## src/rtl/serial_add_pkg.sv

```systemverilog
// Shared types and helpers for the bit-serial adder sequencer.
package serial_add_pkg;

  localparam int unsigned STATE_W = 2;

  typedef enum logic [STATE_W-1:0] {
    ST_IDLE = 2'b00,
    ST_RUN  = 2'b01,
    ST_DONE = 2'b10
  } state_e;

  // Counter must hold values 0..w, so it needs clog2(w+1) bits (at least one).
  function automatic int unsigned cnt_width(input int unsigned w);
    int unsigned r;
    r = $clog2(w + 1);
    return (r < 1) ? 1 : r;
  endfunction

endpackage

```

## src/rtl/serial_add_ctrl_fa_bit.sv

```systemverilog
// Single-bit full adder cell shared across every bit position of the serial adder.
module fa_bit (
  input  logic a,
  input  logic b,
  input  logic cin,
  output logic s,
  output logic co
);

  assign s  = a ^ b ^ cin;
  assign co = (a & b) | (a & cin) | (b & cin);

endmodule

```

## src/rtl/serial_add_ctrl.sv

```systemverilog
// Bit-serial adder sequencer: one full-adder cell, one bit per clock, LSB first.
// Optional subtraction mode enabled by defining SERIAL_ADD_SUB_EN (adds port sub).
module serial_add_ctrl
  import serial_add_pkg::*;
#(
  parameter int unsigned WIDTH = 4
) (
  input  logic             clk,
  input  logic             rst_n,
  input  logic             start,
  input  logic [WIDTH-1:0] a,
  input  logic [WIDTH-1:0] b,
`ifdef SERIAL_ADD_SUB_EN
  input  logic             sub,
`endif
  output logic             busy,
  output logic             done,
  output logic [WIDTH-1:0] sum,
  output logic             cout
);

  localparam int unsigned CNT_W = cnt_width(WIDTH);

  state_e             state_q, state_d;
  logic [WIDTH-1:0]   a_sr_q, a_sr_d;
  logic [WIDTH-1:0]   b_sr_q, b_sr_d;
  logic [WIDTH-1:0]   res_q, res_d;
  logic [WIDTH-1:0]   sum_q, sum_d;
  logic [CNT_W-1:0]   cnt_q, cnt_d;
  logic               carry_q, carry_d;
  logic               cout_q, cout_d;
  logic               busy_q, busy_d;
  logic               done_q, done_d;
  logic               sub_req;
  logic               fa_s;
  logic               fa_co;

`ifdef SERIAL_ADD_SUB_EN
  assign sub_req = sub;
`else
  assign sub_req = 1'b0;
`endif

  fa_bit u_fa (
    .a   (a_sr_q[0]),
    .b   (b_sr_q[0]),
    .cin (carry_q),
    .s   (fa_s),
    .co  (fa_co)
  );

  // State and datapath registers; reset discards any operation in flight.
  always_ff @(posedge clk or negedge rst_n) begin
    if (!rst_n) begin
      state_q <= ST_IDLE;
      a_sr_q  <= '0;
      b_sr_q  <= '0;
      res_q   <= '0;
      sum_q   <= '0;
      cnt_q   <= '0;
      carry_q <= 1'b0;
      cout_q  <= 1'b0;
      busy_q  <= 1'b0;
      done_q  <= 1'b0;
    end else begin
      state_q <= state_d;
      a_sr_q  <= a_sr_d;
      b_sr_q  <= b_sr_d;
      res_q   <= res_d;
      sum_q   <= sum_d;
      cnt_q   <= cnt_d;
      carry_q <= carry_d;
      cout_q  <= cout_d;
      busy_q  <= busy_d;
      done_q  <= done_d;
    end
  end

  // Next-state and datapath sequencing.
  always_comb begin
    state_d = state_q;
    a_sr_d  = a_sr_q;
    b_sr_d  = b_sr_q;
    res_d   = res_q;
    sum_d   = sum_q;
    cnt_d   = cnt_q;
    carry_d = carry_q;
    cout_d  = cout_q;

    case (state_q)
      ST_RUN: begin
        a_sr_d  = a_sr_q >> 1;
        b_sr_d  = b_sr_q >> 1;
        res_d   = (res_q >> 1) | (WIDTH'(fa_s) << (WIDTH - 1));
        carry_d = fa_co;
        cnt_d   = cnt_q + CNT_W'(1);
        // Publish only the completed word so sum never shows partial results.
        if (cnt_q == CNT_W'(WIDTH - 1)) begin
          sum_d   = res_d;
          cout_d  = fa_co;
          state_d = ST_DONE;
        end
      end
      ST_DONE: begin
        state_d = ST_IDLE;
      end
      default: begin
        // Unused encoding behaves as IDLE.
        if (start) begin
          a_sr_d  = a;
          b_sr_d  = sub_req ? ~b : b;
          carry_d = sub_req;
          res_d   = '0;
          cnt_d   = '0;
          state_d = ST_RUN;
        end
      end
    endcase

    busy_d = (state_d != ST_IDLE);
    done_d = (state_d == ST_DONE);
  end

  assign busy = busy_q;
  assign done = done_q;
  assign sum  = sum_q;
  assign cout = cout_q;

endmodule

```

## config.mk

```make
export PLATFORM = ihp-sg13g2
export DESIGN_NAME = serial_add_ctrl
export DESIGN_NICKNAME = d
export VERILOG_FILES = /design/src/rtl/serial_add_pkg.sv /design/src/rtl/serial_add_ctrl_fa_bit.sv /design/src/rtl/serial_add_ctrl.sv
export SDC_FILE = /design/constraint.sdc
export NUM_CORES = 1
export LEC_CHECK = 0
export BUFFER_PORTS_ARGS = -buffer_cell sg13g2_buf_2
export CAP_MARGIN = 20
export CORE_MARGIN = 24
export CORE_UTILIZATION = 30
export CTS_CLUSTER_SIZE = 5
export DETAILED_ROUTE_END_ITERATION = 10
export GPL_ROUTABILITY_DRIVEN = 0
export PLACE_DENSITY = 0.57
export SYNTH_ARGS = -nofsm -noshare
export SYNTH_HDL_FRONTEND = slang
export SYNTH_SLANG_ARGS = --single-unit
```

## constraint.sdc

```tcl
create_clock -name clk -period 0.8 [get_ports clk]
set_input_delay 0.04 -clock clk [delete_from_list [all_inputs] [get_ports clk]]
set_output_delay 0.04 -clock clk [all_outputs]
set_load 0.01 [all_outputs]
```

## ihp-sg13g2_excerpts/config.mk

```make
# Excerpt of ihp-sg13g2/config.mk
# The design's config.mk overrides what is set with ?=.
export DONT_USE_CELLS += \
sg13g2_lgcp_1 \
sg13g2_sighold \
sg13g2_slgcp_1 \
sg13g2_dfrbp_2
export CORE_MARGIN ?= 17.5
export PLACE_DENSITY ?= 0.65
export MIN_ROUTING_LAYER    ?= Metal2
export MAX_ROUTING_LAYER    ?= Metal5
```

## ihp-sg13g2_excerpts/tech.lef

```lef
# Excerpt of ihp-sg13g2/lef/sg13g2_tech.lef
LAYER Metal1
  TYPE ROUTING ;
  DIRECTION HORIZONTAL ;
  PITCH 0.42 ;
  WIDTH 0.16 ;
END Metal1
LAYER Metal2
  TYPE ROUTING ;
  DIRECTION VERTICAL ;
  PITCH 0.48 ;
  WIDTH 0.20 ;
END Metal2
LAYER Metal3
  TYPE ROUTING ;
  DIRECTION HORIZONTAL ;
  PITCH 0.42 ;
  WIDTH 0.20 ;
END Metal3
LAYER Metal4
  TYPE ROUTING ;
  DIRECTION VERTICAL ;
  PITCH 0.48 ;
  WIDTH 0.20 ;
END Metal4
LAYER Metal5
  TYPE ROUTING ;
  DIRECTION HORIZONTAL ;
  PITCH 0.42 ;
  WIDTH 0.20 ;
END Metal5
# Excerpt of ihp-sg13g2/lef/sg13g2_stdcell.lef
SITE CoreSite
  CLASS CORE ;
  SIZE 0.48 BY 3.78 ;
END CoreSite
```

## ihp-sg13g2_excerpts/setRC.tcl

```tcl
# Excerpt of ihp-sg13g2/setRC.tcl
# Resistance in kohm and capacitance in pF, per um of wire. Final timing uses extracted values instead.
set_layer_rc -layer Metal2 -resistance 2.53519E-03 -capacitance 1.69121E-04
set_layer_rc -layer Metal3 -resistance 1.54329E-03 -capacitance 1.82832E-04
set_layer_rc -layer Metal4 -resistance 6.31424E-04 -capacitance 1.66454E-04
set_layer_rc -layer Metal5 -resistance 6.84051E-04 -capacitance 8.57431E-05
set_wire_rc -signal -resistance 2.07259E-03 -capacitance 1.73072E-04
set_wire_rc -clock -resistance 2.48603E-03 -capacitance 1.44812E-04
```

## ihp-sg13g2_excerpts/cells.lib

```liberty
/* Excerpt of the cell library that the flow read, with its values unchanged. It holds, for a
   selection of cell families, the type with the most total area after synthesis (run 1). Some cells
   of the worst setup path after synthesis (run 1) are included. Delay tables are given for some
   arcs of that path, cut to the rows and columns near its slews and loads. Everything else is left
   out. */
/* ihp-sg13g2/lib/sg13g2_stdcell_typ_1p20V_25C.lib */
library (sg13g2_stdcell_typ_1p20V_25C) {
  delay_model : table_lookup;
  capacitive_load_unit (1,pf);
  leakage_power_unit : "1pW";
  time_unit : "1ns";
  voltage_unit : "1V";
  input_threshold_pct_fall : 50;
  input_threshold_pct_rise : 50;
  nom_temperature : 25;
  nom_voltage : 1.2;
  output_threshold_pct_fall : 50;
  output_threshold_pct_rise : 50;
  slew_lower_threshold_pct_fall : 20;
  slew_lower_threshold_pct_rise : 20;
  slew_upper_threshold_pct_fall : 80;
  slew_upper_threshold_pct_rise : 80;
  operating_conditions (sg13g2_stdcell_typ_1p20V_25C) {
    process : 1;
    temperature : 25;
    voltage : 1.2;
  }
  lu_table_template (TIMING_DELAY_7x7ds1) {
    variable_1 : input_net_transition;
    variable_2 : total_output_net_capacitance;
  }
  cell (sg13g2_buf_4) {
    area : 14.5152;
    pin (X) {
      direction : "output";
      function : "A";
      timing () {
        related_pin : "A";
        timing_sense : positive_unate;
        timing_type : combinational;
        cell_rise (TIMING_DELAY_7x7ds1) {
          index_1 ("0.0186, 0.0966");
          index_2 ("0.001, 0.0936");
          values ( \
            "0.0708627, 0.146472", \
            "0.112562, 0.189354" \
          );
        }
      }
    }
    pin (A) {
      direction : "input";
      capacitance : 0.00370215;
      rise_capacitance : 0.0038592;
      fall_capacitance : 0.00354511;
    }
  }
  cell (sg13g2_dfrbpq_1) {
    area : 48.9888;
    cell_leakage_power : 510.516;
    pin (Q) {
      direction : "output";
      function : "IQ";
      timing () {
        related_pin : "CLK";
        timing_sense : non_unate;
        timing_type : rising_edge;
        cell_rise (TIMING_DELAY_7x7ds1) {
          index_1 ("0.0186, 0.0966");
          index_2 ("0.001, 0.0234");
          values ( \
            "0.156312, 0.221556", \
            "0.193883, 0.259702" \
          );
        }
      }
    }
    pin (CLK) {
      direction : "input";
      capacitance : 0.00276968;
      rise_capacitance : 0.00296935;
      fall_capacitance : 0.00253673;
    }
    pin (D) {
      direction : "input";
      capacitance : 0.00141962;
      rise_capacitance : 0.00140953;
      fall_capacitance : 0.00142972;
    }
    pin (RESET_B) {
      direction : "input";
      capacitance : 0.00508666;
      rise_capacitance : 0.00509659;
      fall_capacitance : 0.00507838;
    }
    ff (IQ,IQN) {
      clear : "RESET_B'";
      clocked_on : "CLK";
      next_state : "D";
    }
  }
  cell (sg13g2_mux2_1) {
    area : 18.144;
    cell_leakage_power : 246.339;
    pin (X) {
      direction : "output";
      function : "(!S*A0)+(S*A1)";
    }
    pin (A0) {
      direction : "input";
      capacitance : 0.00278055;
      rise_capacitance : 0.00282301;
      fall_capacitance : 0.00273808;
    }
    pin (A1) {
      direction : "input";
      capacitance : 0.00288461;
      rise_capacitance : 0.0029269;
      fall_capacitance : 0.00284232;
    }
    pin (S) {
      direction : "input";
      capacitance : 0.00505031;
      rise_capacitance : 0.00509659;
      fall_capacitance : 0.00500403;
    }
  }
  cell (sg13g2_mux2_2) {
    area : 19.9584;
    pin (X) {
      direction : "output";
      function : "(!S*A0)+(S*A1)";
      timing () {
        related_pin : "A0";
        timing_sense : positive_unate;
        timing_type : combinational;
        cell_fall (TIMING_DELAY_7x7ds1) {
          index_1 ("0.0186, 0.0966, 0.174");
          index_2 ("0.001, 0.0468, 0.078");
          values ( \
            "0.117344, 0.205617, 0.244768", \
            "0.150593, 0.239095, 0.278648", \
            "0.178231, 0.268842, 0.30834" \
          );
        }
      }
    }
    pin (A0) {
      direction : "input";
      capacitance : 0.00277208;
      rise_capacitance : 0.00281155;
      fall_capacitance : 0.0027326;
    }
    pin (A1) {
      direction : "input";
      capacitance : 0.00287527;
      rise_capacitance : 0.00291488;
      fall_capacitance : 0.00283566;
    }
    pin (S) {
      direction : "input";
      capacitance : 0.00504218;
      rise_capacitance : 0.0050886;
      fall_capacitance : 0.00499575;
    }
  }
  cell (sg13g2_nor2b_2) {
    area : 12.7008;
    pin (Y) {
      direction : "output";
      function : "!(A+!B_N)";
      timing () {
        related_pin : "B_N";
        timing_sense : positive_unate;
        timing_type : combinational;
        cell_rise (TIMING_DELAY_7x7ds1) {
          index_1 ("0.0186, 0.0966");
          index_2 ("0.001, 0.0468, 0.078");
          values ( \
            "0.0785573, 0.213982, 0.30378", \
            "0.116584, 0.252127, 0.34221" \
          );
        }
      }
    }
    pin (A) {
      direction : "input";
      capacitance : 0.00567165;
      rise_capacitance : 0.00582798;
      fall_capacitance : 0.00551533;
    }
    pin (B_N) {
      direction : "input";
      capacitance : 0.00268047;
      rise_capacitance : 0.00272502;
      fall_capacitance : 0.00263592;
    }
  }
  cell (sg13g2_o21ai_1) {
    area : 9.072;
    cell_leakage_power : 126.64;
    pin (Y) {
      direction : "output";
      function : "!((A1+A2)*B1)";
    }
    pin (A1) {
      direction : "input";
      capacitance : 0.00337155;
      rise_capacitance : 0.00346418;
      fall_capacitance : 0.00327892;
    }
    pin (A2) {
      direction : "input";
      capacitance : 0.0033406;
      rise_capacitance : 0.00352754;
      fall_capacitance : 0.00315366;
    }
    pin (B1) {
      direction : "input";
      capacitance : 0.00320963;
      rise_capacitance : 0.00329962;
      fall_capacitance : 0.00311964;
    }
  }
}
```

### Yosys cells after proc, flatten, opt, wreduce, memory -nomap -nowiden

Cells that the tools add are included.

| word-level totals | value |
|---|---|
| bits in registers | 25 |
| input bits | 11 |
| output and inout bits | 7 |

| cells by class | value |
|---|---|
| $add $sub $neg | 1 |
| equality and inequality tests | 4 |
| muxes and demuxes | 13 |
| bitwise logic cells | 9 |
| reduce and logical (&&, ||, !) cells | 4 |

Operator list:

| kind | count |
|---|---|
| $pmux 4 s2 | 3 |
| $mux 4 | 3 |
| $pmux 3 s2 | 1 |
| $eq 2x2->1 const B | 2 |
| $mux 2 | 2 |
| $or 3x4->4 | 1 |
| $pmux 2 s2 | 1 |
| $reduce_and 2->1 | 2 |
| $reduce_bool 2->1 | 2 |
| $add 3x1->3 const B | 1 |
| $and 1x1->1 | 3 |
| $eq 3x2->1 const B | 1 |
| $mux 3 | 1 |
| $eq 2x1->1 const B | 1 |
| $or 1x1->1 | 2 |
| $pmux 1 s2 | 1 |
| $xor 1x1->1 | 2 |
| $mux 1 | 1 |
| $not 1->1 | 1 |

### Longest topological paths before layout

Gate-level depths: netlist (run 1).

| depth | value |
|---|---|
| word-level depth | 4 |
| mapped depth | 5 |
| gate-level depth less buffers | 4 |

### Hierarchy

A second synthesis (run 1) with hierarchy kept.

| second synthesis, totals | value |
|---|---|
| cells, all modules | 93 |
| area, all modules | 1,906.9 um2 |

By module, submodules not included:

| module | times used | cells an instance | area each (um2) | sequential area each (um2) |
|---|---|---|---|---|
| serial_add_ctrl | 1 | 88 | 1,854.3 | 1,175.7 |
| fa_bit | 1 | 5 | 52.6 | 0.0 |

### Worst setup path before layout (run 1)

Ideal clock, no wire load.

| path | value |
|---|---|
| kind | register to register |
| start point | register state_q[0] |
| end point | register b_sr_q[0] |
| library setup time | 0.123 ns |
| data arrival time | 0.745 ns |
| required time | 0.677 ns |
| setup slack | -0.068 ns |
| stages on the path, launching flop included | 5 |
| path buffers | 1 |
| clock period less this slack | 0.868 ns |
| cell sequence | dfrbpq_1 -> nor2b_2 -> buf_4 -> mux2_1 -> mux2_2 |

| on the way | value |
|---|---|
| longest elaborated chain between the ends | 3 |
| elaborated cells between the ends (all ways) | 6 |

RTL lines:

| item | line | text |
|---|---|---|
| from (decl) | serial_add_ctrl.sv:24 | `state_e state_q, state_d;` |
| from (signal assigned) | serial_add_ctrl.sv:66 | `state_q <= state_d;` |
| $eq 2x1->1 or $eq 2x2->1 (tied branches) | serial_add_ctrl.sv:90 | `case (state_q)` |
| $reduce_bool 2->1 (no line) or $not 1->1 (tied branches) | -- |  |
| $reduce_and 2->1 (no line) | -- |  |
| to (signal assigned) | serial_add_ctrl.sv:68 | `b_sr_q <= b_sr_d;` |
| to (decl) | serial_add_ctrl.sv:26 | `logic [WIDTH-1:0] b_sr_q, b_sr_d;` |

Parallel ways exist; a longest one is shown, timed or not.
A chain may end at the register's enable or synchronous reset.

### Worst setup path after layout (run 1)

| path | value |
|---|---|
| start point | register state_q[0] |
| end point | register sum_q[3], in the netlist sum[3] |

| on the way | value |
|---|---|
| longest elaborated chain between the ends | 2 |

RTL lines:

| item | line | text |
|---|---|---|
| $eq 2x1->1 | serial_add_ctrl.sv:90 |  |
| $reduce_and 2->1 (no line) | -- |  |
| to (signal assigned) | serial_add_ctrl.sv:70 | `sum_q <= sum_d;` |
| to (decl) | serial_add_ctrl.sv:28 | `logic [WIDTH-1:0] sum_q, sum_d;` |

No other way between the ends.

### The excerpt's cells in the synthesized netlist (run 1)

Cells by type:

| library cell | count | total area (um2) |
|---|---|---|
| dfrbpq_1 | 24 | 1,175.7 |
| mux2_1 | 11 | 199.6 |
| mux2_2 | 5 | 99.8 |
| o21ai_1 | 9 | 81.6 |
| buf_4 | 1 | 14.5 |
| nor2b_2 | 1 | 12.7 |
| other types (13) | 33 | 306.5 |
| all cells | 84 | 1,890.5 |

### Slew, load and delay along the worst setup path after synthesis (run 1)

Ideal clock, no wire load.

| start of the path | value |
|---|---|
| kind | register to register |
| launch clock arrival | 0.0000 ns |

Arcs:

| library cell | arc | edge in and out | slew at the input (ns) | output load (pF) | cell delay (ns) | output arrival (ns) |
|---|---|---|---|---|---|---|
| dfrbpq_1 | CLK -> Q | rise -> rise | 0.0000 | 0.0139 | 0.1849 | 0.1849 |
| nor2b_2 | B_N -> Y | rise -> rise | 0.0668 | 0.0127 | 0.1368 | 0.3217 |
| buf_4 | A -> X | rise -> rise | 0.0760 | 0.0430 | 0.1363 | 0.4580 |
| mux2_1 | S -> X | rise -> fall | 0.0606 | 0.0027 | 0.1617 | 0.6197 |
| mux2_2 | A0 -> X | fall -> fall | 0.0347 | 0.0014 | 0.1250 | 0.7447 |

| at the end point | value |
|---|---|
| data arrival time | 0.7447 ns |
| required time | 0.6770 ns |
| setup slack | -0.0678 ns |

==> impl_metrics.csv, run 1 <==
group,metric,value,unit
status,status,"finished with violations",
status,violations,"negative setup slack",
critical_path,endpoint_kind,"register",
flow_run,cap_violations,0,
route,drt_pass1_iterations,4,
power_and_ir_drop,leakage,241.9,nW
layout,final_layout_size_suffix_gt1_frac,0.3280,
sta,worstMarginPinSlew,0.1640,ns
cts,clockBufferDepth,2,
cts,cts_tree,"built",
synthesis,synth_area,1891,um2
sta,finalSetupViolCount,13,
cts,cts_buffers,5,
sta,grt_setup_unrepaired,"yes",
hold_path,hold_class,"input port to register",
critical_path,crit_end,"sum[3]$_DFFE_PN0P_",
floorplan,die-area,16230,um2
layout,instances_no_fill,125,
sta,setup_ws,-0.06587,ns
layout,area_growth,23.42,%
cts,hold_buffers,0,
route,route.vias.total,696,
layout,fin_area,2333,um2
critical_path,arrival,0.95,ns
global_routing,overflow,0,
critical_path,critPathRequiredTime,0.88,ns
critical_path,critPathKind,"register to register",
sta,drv_fanout,0,
global_routing,grt_pass1_wl,4730,um
synthesis,synth_cell_types,19,
sta,slew_headroom,0.9346,
cts,clkTransAtPathRegs,0.05,ns
global_routing,grt_usage,0.02800,
critical_path,worstSetupStartpointType,"register",
critical_path,max_stage_delay,0.19,ns
layout,final_cell_mix,"dfrbpq_1, buf_2, buf_1, mux2_1, o21ai_1",
place,port_buffers,17,
floorplan,start_util,0.3158,
place,placed_area,2159,um2
layout,utilization,0.3897,
floorplan,die_w,127.4,um
global_routing,grt_antenna_before_repair,0,
synthesis,synth_fp_nets,95,
layout,fin_nets,135,
floorplan,rows,20,
route,wirelength,2980,um
route,wl_per_cell,23.84,um
layout,final_common_cell,"dfrbpq_1",
sta,finalHoldViolCount,0,
place,dp_hpwl,2292,um
layout,diodes,0,
critical_path,cp_max_fo,5,
place,placed_cells,113,
synthesis,synth_seq_cells,24,
critical_path,rrSetupSlack,-0.07,ns
place,dp_slack,-0.1041,ns
route,vias_per_cell,5.568,
sta,achievable-frequency,1155,MHz
global_routing,grt_pass1_vias,740,
route,drt_iter0_drc,23,
cts,cts_root_buf,"buf_4",
synthesis,ys_seq_area_frac,0.6219,
route,drc_errors,0,
power_and_ir_drop,ir_worst_vdd,13020,uV
sta,fin_crit_sh,1.082,
sta,finalClockSkew,0.007930,ns
synthesis,synth_warnings,1,
critical_path,ff2ff_path_depth,5,
floorplan,tap_cells,0,
power_and_ir_drop,powerDensity,1969,nW/um2
sta,final_max_slew_viol_count,0,
floorplan,die_height,127.4,um
critical_path,r2r_end,"sum[3]$_DFFE_PN0P_",
route,wl_metal4,35,um
route,drtAntennaViolNets,0,
route,wl_metal3,1165,um
floorplan,ioPinCount,18,
cts,clock-sinks,24,
global_routing,grt_max_degree,9,
synthesis,synth_area_per_cell,22.51,um2
synthesis,synth_cells,84,
cts,htreeDepth,2,
sta,whs,0.01781,ns
critical_path,crit_start,"state_q[0]$_DFF_PN0_",
critical_path,reg2reg_from,"state_q[0]$_DFF_PN0_",
critical_path,cpMaxStageDelayCell,"dfrbpq_2",
cts,clk-insertion-delay-late,0.20,ns
critical_path,crit_chain,"nor2b_2 > nand3_1 > buf_4 > inv_4 > mux2_1",
floorplan,core,5988,um2
route,drt-metal2-wl,1780,um
sta,min_period,0.8659,ns
==> layer usage <==
layer,up-vias,part of all wire,track usage
Metal2,298,0.60,0.07652
Metal1,390,-,-
Metal4,0,0.012,0
Metal3,8,0.39,0.03980
Metal5,-,0,0
==> registers in the layout, summed over array words and instances (netlist names), 2 cells and up <==
signal and cells:
a_sr_q 4, b_sr_q 4, sum 4, cnt_q 3, res_q 3, state_q 2
==> what timing repair did <==
item                                    in CTS  in global routing
setup buffers                                5                  0
endpoints found under the setup margin      11                 22
pin swaps                                    6                  7
resized for setup                            5                  3
==> critical path, delay by kind of cell (launching register included) <==
family	cells	cell delay [ns]
simple gates	2	0.27
buf+inv	2	0.16
mux	1	0.14
flops	1	0.19
==> area by class of cell <==
class	instances	area, um2
Fill cell	380	3654
Inverter	6	38.10
Timing Repair Buffer	36	384.7
Multi-Input combinational cell	51	636.9
Clock buffer	8	94.35
Sequential cell	24	1179
==> logic make-up (layout without fill, tap and decap cells) <==
kind of cell,count (synthesis),in the layout,share of synthesized area
AOI/OAI and AO/OA,16,16,0.08824
xor gates and xnor gates,2,2,0.01536
buffers and inverters,9,50,0.04319
DFF,24,24,0.6219
muxes,16,16,0.1584
and+or+nand+nor,17,17,0.07294
==> per-stage QoR <==
| stage | power [mW] | setup TNS, ns |
|---|---|---|
| finish | 4.594 | -0.5713 |
| global route | 4.842 | -1.543 |
| CTS | 4.604 | -0.5464 |
| detailed placement | 3.946 | -0.5835 |
| global placement | 3.908 | -0.4731 |
| floorplan | 3.522 | -0.2037 |
==> worst min path at each step <==
stage | from | end | depth (start not counted)
final | b[3] | b_sr_q[3]$_DFFE_PN0P_ | 3
after floorplan | start | state_q[1]$_DFF_PN0_ | 1
after global routing | a[3] | a_sr_q[3]$_DFFE_PN0P_ | 3
after detailed placement | a[3] | a_sr_q[3]$_DFFE_PN0P_ | 3
after global placement | a[3] | a_sr_q[3]$_DFFE_PN0P_ | 3
after CTS | a[3] | a_sr_q[3]$_DFFE_PN0P_ | 3
==> cells in the mapped netlist, drive strengths merged <==
cell type / instances / area, um2
nor2b: 1 / 12.70
and2: 2 / 18.14
nand2: 9 / 65.32
nor2: 2 / 14.52
a22oi: 3 / 32.55
mux2: 16 / 299.4
inv: 6 / 34.47
buf: 3 / 47.17
nand3: 1 / 9.072
dfrbpq: 24 / 1176
xnor2: 2 / 29.03
a21o: 3 / 38.10
o21ai: 9 / 81.65
a21oi: 1 / 14.52
nand2b: 2 / 18.14
==> power by group <==
part | internal, mW | total [mW] | switching (mW)
Clock | 0.273 | 0.536 | 0.263
Combinational | 0.935 | 1.54 | 0.601
Sequential | 2.35 | 2.52 | 0.169
Note: power is estimated with default switching activity, not from simulation.
==> run 2, diff against run 1 <==
- PLACE_DENSITY: 0.57 -> 0.55
- clock period: 0.8 -> 0.9 ns (I/O delays scaled with it)
==> run 2 against run 1 <==
  * The run now ends clean
  * Routed wire length down 1.3%
  * Global-route usage fell by 0.051 points
  * Combinational power is 22% lower
  * Worst setup slack better by 0.081 ns
  * Critical endpoint unchanged
  * Largest power group unchanged
==> impl_metrics.csv, run 2 (same netlist as run 1, synthesis figures left out) <==
group,metric,value,unit
sta,setup_ws,0.01475,ns
layout,area_growth,17.18,%
layout,fin_nets,128,
sta,final_max_slew_viol_count,0,
hold_path,hold_class,"input port to register",
layout,ff_latch_area,1179,um2
layout,utilization,0.3700,
layout,fin_area,2215,um2
cts,htreeDepth,2,
route,drt_pass1_iterations,2,
critical_path,worstSetupStartpointType,"register",
place,dp_slack,-0.02176,ns
place,placed_cells,109,
critical_path,rrSetupSlack,0.01,ns
route,route.vias.total,669,
layout,final_cell_mix,"dfrbpq_1, buf_2, mux2_1, nand2_1, o21ai_1",
power_and_ir_drop,leakage,247.6,nW
place,port_buffers,17,
power_and_ir_drop,powerDensity,1760,nW/um2
cts,clock-sinks,24,
route,drt_iter0_drc,20,
critical_path,arrival,0.97,ns
critical_path,ff2ff_path_depth,5,
power_and_ir_drop,ir_worst_vdd,22910,uV
sta,grt_setup_unrepaired,"yes",
floorplan,die_height,127.4,um
cts,clk-insertion-delay-late,0.19,ns
power_and_ir_drop,switchingPower,0.8715,mW
global_routing,grt_pass1_vias,725,
critical_path,r2r_end,"sum[3]$_DFFE_PN0P_",
global_routing,grt_pass1_wl,4658,um
place,placed_area,2121,um2
critical_path,endpoint_kind,"register",
hold_path,whs_path_depth,2,
power_and_ir_drop,power_frac_seq,0.581,
layout,instances_no_fill,115,
hold_path,hp-start,"start",
sta,whs,0.01802,ns
critical_path,crit_end,"sum[3]$_DFFE_PN0P_",
route,vias_per_cell,5.817,
sta,setup_tns,0,ns
power_and_ir_drop,internal_power,3.028,mW
power_and_ir_drop,clkPwrFrac,0.110,
cts,cts_buffers,5,
critical_path,critPathKind,"register to register",
floorplan,die_w,127.4,um
power_and_ir_drop,pwr-share-comb,0.309,
sta,finalSetupViolCount,0,
critical_path,critPathRequiredTime,0.98,ns
cts,cts_tree,"built",
global_routing,grt_max_degree,9,
cts,cts_root_buf,"buf_4",
floorplan,die-area,16230,um2
floorplan,tap_cells,0,
sta,drv_fanout,0,
global_routing,grt_antenna_before_repair,0,
sta,worstMarginPinSlew,0.1712,ns
sta,achievable-frequency,1130,MHz
flow_run,cap_violations,0,
sta,slew_headroom,0.9317,
sta,finalHoldViolCount,0,
floorplan,core,5988,um2
cts,clockBufferDepth,2,
global_routing,grt_usage,0.02749,
sta,min_period,0.8853,ns
route,drc_errors,0,
critical_path,cp_max_fo,6,
power_and_ir_drop,p_total,3.899,mW
floorplan,rows,20,
power_and_ir_drop,switching_share,0.2235,
floorplan,ioPinCount,18,
place,dp_hpwl,2282,um
layout,final_common_cell,"dfrbpq_1",
critical_path,crit_start,"state_q[0]$_DFF_PN0_",
layout,diodes,0,
cts,clkTransAtPathRegs,0.04,ns
sta,finalClockSkew,0.003703,ns
route,drtAntennaViolNets,0,
route,wirelength,2941,um
sta,fin_crit_sh,0.9836,
critical_path,reg2reg_from,"state_q[0]$_DFF_PN0_",
status,status,"finished, final reports clean",
layout,multiInputGateArea,633.2,um2
route,wl_per_cell,25.57,um
layout,fillers,380,
floorplan,start_util,0.3158,
layout,final_layout_size_suffix_gt1_frac,0.3304,
global_routing,overflow,0,
-- run 2: cell count changes in the layout (fill, tap and decap cells not counted), sizes merged --
cell  delta
buf     -10
-- run 2: repair_timing --
action                                  in CTS  in global routing
endpoints found under the hold margin        0                  0
pin swaps                                    1                  1
setup buffers                                1                  1
gates resized for setup                      1                  4
hold buffers                                 0                  0
endpoints found under the setup margin       4                  9
-- run 2: how the worst min path moves through the flow --
stage | endpoint | slack (ns)
2_1_floorplan | state_q[1]$_DFF_PN0_ | 0.13
3_5_place_dp | state_q[1]$_DFF_PN0_ | 0.22
3_3_place_gp | state_q[1]$_DFF_PN0_ | 0.21
5_1_grt | state_q[1]$_DFF_PN0_ | 0.006
6_report | state_q[1]$_DFF_PN0_ | 0.02
4_1_cts | state_q[1]$_DFF_PN0_ | 0.01
-- run 2: layout make-up --
type                       count  area share
inverter                       6     0.01720
sequential                    24      0.5324
multi-input combinational     51      0.2858
clock buffer                   5     0.03276
timing repair buffer          29      0.1319
-- run 2: worst max-delay path: stages (launching register included) --
cell	delay, ns
dfrbpq_2	0.21
nor2b_2	0.15
nand3_1	0.13
buf_4	0.12
inv_4	0.03
mux2_1	0.14
-- run 2: metal layers --
| layer | routed length [um] | up-vias | part of all wire | track usage |
|---|---|---|---|---|
| Metal1 | - | 369 | - | - |
| Metal2 | 1542 | 300 | 0.52 | 0.06314 |
| Metal3 | 1398 | 0 | 0.48 | 0.04825 |
| Metal5 | 0 | - | 0 | 0 |
| Metal4 | 0 | 0 | 0 | 0 |
-- run 2: power by group through the flow --
stage,Combinational [mW],Sequential [mW],Clock (mW)
after floorplan,0.831,2.26,0
after global placement,1.18,2.28,0
after detailed placement,1.19,2.29,0
after CTS,1.21,2.27,0.443
after global routing,1.33,2.31,0.480
final,1.20,2.27,0.428
==> run 3, diff against run 2 <==
- MAX_ROUTING_LAYER: not set -> Metal4
- SKIP_CTS_REPAIR_TIMING: not set -> 1
==> run 3 against run 2 <==
  * Sequential power barely moved
  * Largest cell class unchanged
  * Clock skew about the same
  * Sequential cell count is the same
  * Combinational power is essentially flat
  * Critical path type unchanged
  * Cell count unchanged
  * Total power hardly changed
==> impl_metrics.csv, run 3 (same netlist as run 1, synthesis figures left out) <==
group,metric,value,unit
status,status,"finished, final reports clean",
floorplan,ioPinCount,18,
cts,clock-sinks,24,
route,drt_iter0_drc,21,
critical_path,crit_buf_inv,2,
sta,finalClockSkew,0.003574,ns
sta,finalSetupViolCount,0,
route,wirelength,2957,um
power_and_ir_drop,ir_worst_vdd,22400,uV
route,drt_pass1_iterations,3,
place,port_buffers,17,
cts,htreeDepth,2,
hold_path,hold_class,"input port to register",
cts,clockBufferDepth,2,
critical_path,reg2reg_from,"state_q[0]$_DFF_PN0_",
cts,clkTransAtPathRegs,0.04,ns
route,drtAntennaViolNets,0,
critical_path,critPathKind,"register to register",
sta,worstMarginPinSlew,0.1704,ns
floorplan,die_height,127.4,um
sta,min_period,0.8926,ns
floorplan,start_util,0.3158,
route,wl_per_cell,25.71,um
layout,final_common_cell,"dfrbpq_1",
critical_path,crit_chain,"nor2b_2 > nand3_1 > buf_4 > inv_4 > mux2_1",
sta,achievable-frequency,1120,MHz
hold_path,hp-start,"start",
route,drc_errors,0,
floorplan,tap_cells,0,
global_routing,grt_usage,0.03826,
global_routing,overflow,0,
layout,area_growth,17.18,%
critical_path,critPathRequiredTime,0.98,ns
cts,cts_tree,"built",
global_routing,grt_max_degree,9,
critical_path,worstSetupStartpointType,"register",
critical_path,path_delay_family,"simple AND/OR/NAND/NOR gates",
critical_path,endpoint_kind,"register",
route,vias_per_cell,5.852,
power_and_ir_drop,leakage,247.6,nW
global_routing,grt_pass1_wl,4665,um
floorplan,die_w,127.4,um
sta,finalHoldViolCount,0,
cts,clk-insertion-delay-late,0.19,ns
power_and_ir_drop,powerDensity,1759,nW/um2
floorplan,core,5988,um2
sta,grt_setup_unrepaired,"yes",
floorplan,die-area,16230,um2
layout,diodes,0,
critical_path,crit_start,"state_q[0]$_DFF_PN0_",
sta,final_max_slew_viol_count,0,
layout,final_cell_mix,"dfrbpq_1, buf_2, mux2_1, nand2_1, o21ai_1",
floorplan,rows,20,
layout,fin_nets,128,
critical_path,max_stage_delay,0.21,ns
cts,cts_buffers,5,
route,route.vias.total,673,
cts,cts_root_buf,"buf_4",
flow_run,cap_violations,0,
layout,utilization,0.3700,
sta,fin_crit_sh,0.9918,
sta,drv_fanout,0,
critical_path,cpMaxStageDelayCell,"dfrbpq_2",
sta,slew_headroom,0.9320,
sta,setup_tns,0,ns
layout,final_layout_size_suffix_gt1_frac,0.3304,
critical_path,cp_max_fo,6,
critical_path,arrival,0.97,ns
global_routing,grt_pass1_vias,723,
power_and_ir_drop,p_total,3.897,mW
place,dp_hpwl,2282,um
global_routing,grt_antenna_before_repair,0,
[run 3: worst register-to-register path, delay by kind of cell (launching register included)]
family | cells | stage delay [ns]
buffers and inverters | 2 | 0.16
DFF | 1 | 0.21
muxes | 1 | 0.14
and+or+nand+nor | 2 | 0.28
[run 3: layout make-up]
type	count	area [um2]
Sequential cell	24	1179
Multi-Input combinational cell	51	633.2
Clock buffer	5	72.58
Inverter	6	38.10
Timing Repair Buffer	29	292.1
Fill cell	380	3772
[run 3: through the flow]
step	setup WS (ns)	hold WS (ns)	instances	cell area (um2)
floorplan	0.03220	0.1262	84	1891
global placement	0.009411	0.2114	109	2121
detailed placement	-0.02176	0.2181	109	2121
CTS	-0.03736	0.01121	114	2194
global route	-0.03950	0.006078	115	2215
finish	0.007406	0.01631	115	2215
[run 3: path summary, 6_finish.rpt]
| check | depth (start not counted) | slack [ns] | end |
|---|---|---|---|
| min reg2reg | 2 | 0.29 | cout$_DFFE_PN0P_ |
| max in group asynchronous | 2 | 0.58 | carry_q$_DFFE_PN0P_ |
| max reg2reg | 5 | 0.007 | sum[3]$_DFFE_PN0P_ |
| min | 2 | 0.02 | state_q[1]$_DFF_PN0_ |
| max | 5 | 0.007 | sum[3]$_DFFE_PN0P_ |
| min in group asynchronous | 1 | 0.09 | res_q[1]$_DFFE_PN0P_ |
[run 3: where the power goes]
group / internal, mW / total [mW] / switching, mW
clock network: 0.205 / 0.427 / 0.222
logic: 0.730 / 1.20 / 0.475
registers: 2.09 / 2.27 / 0.172
total: 3.03 / 3.90 / 0.869
[run 3: layer usage]
layer	vias up	global-route usage	wire length [um]
Metal5	-	-	0
Metal4	0	0	6
Metal3	2	0.04803	1414
Metal2	303	0.06372	1536
Metal1	368	-	-
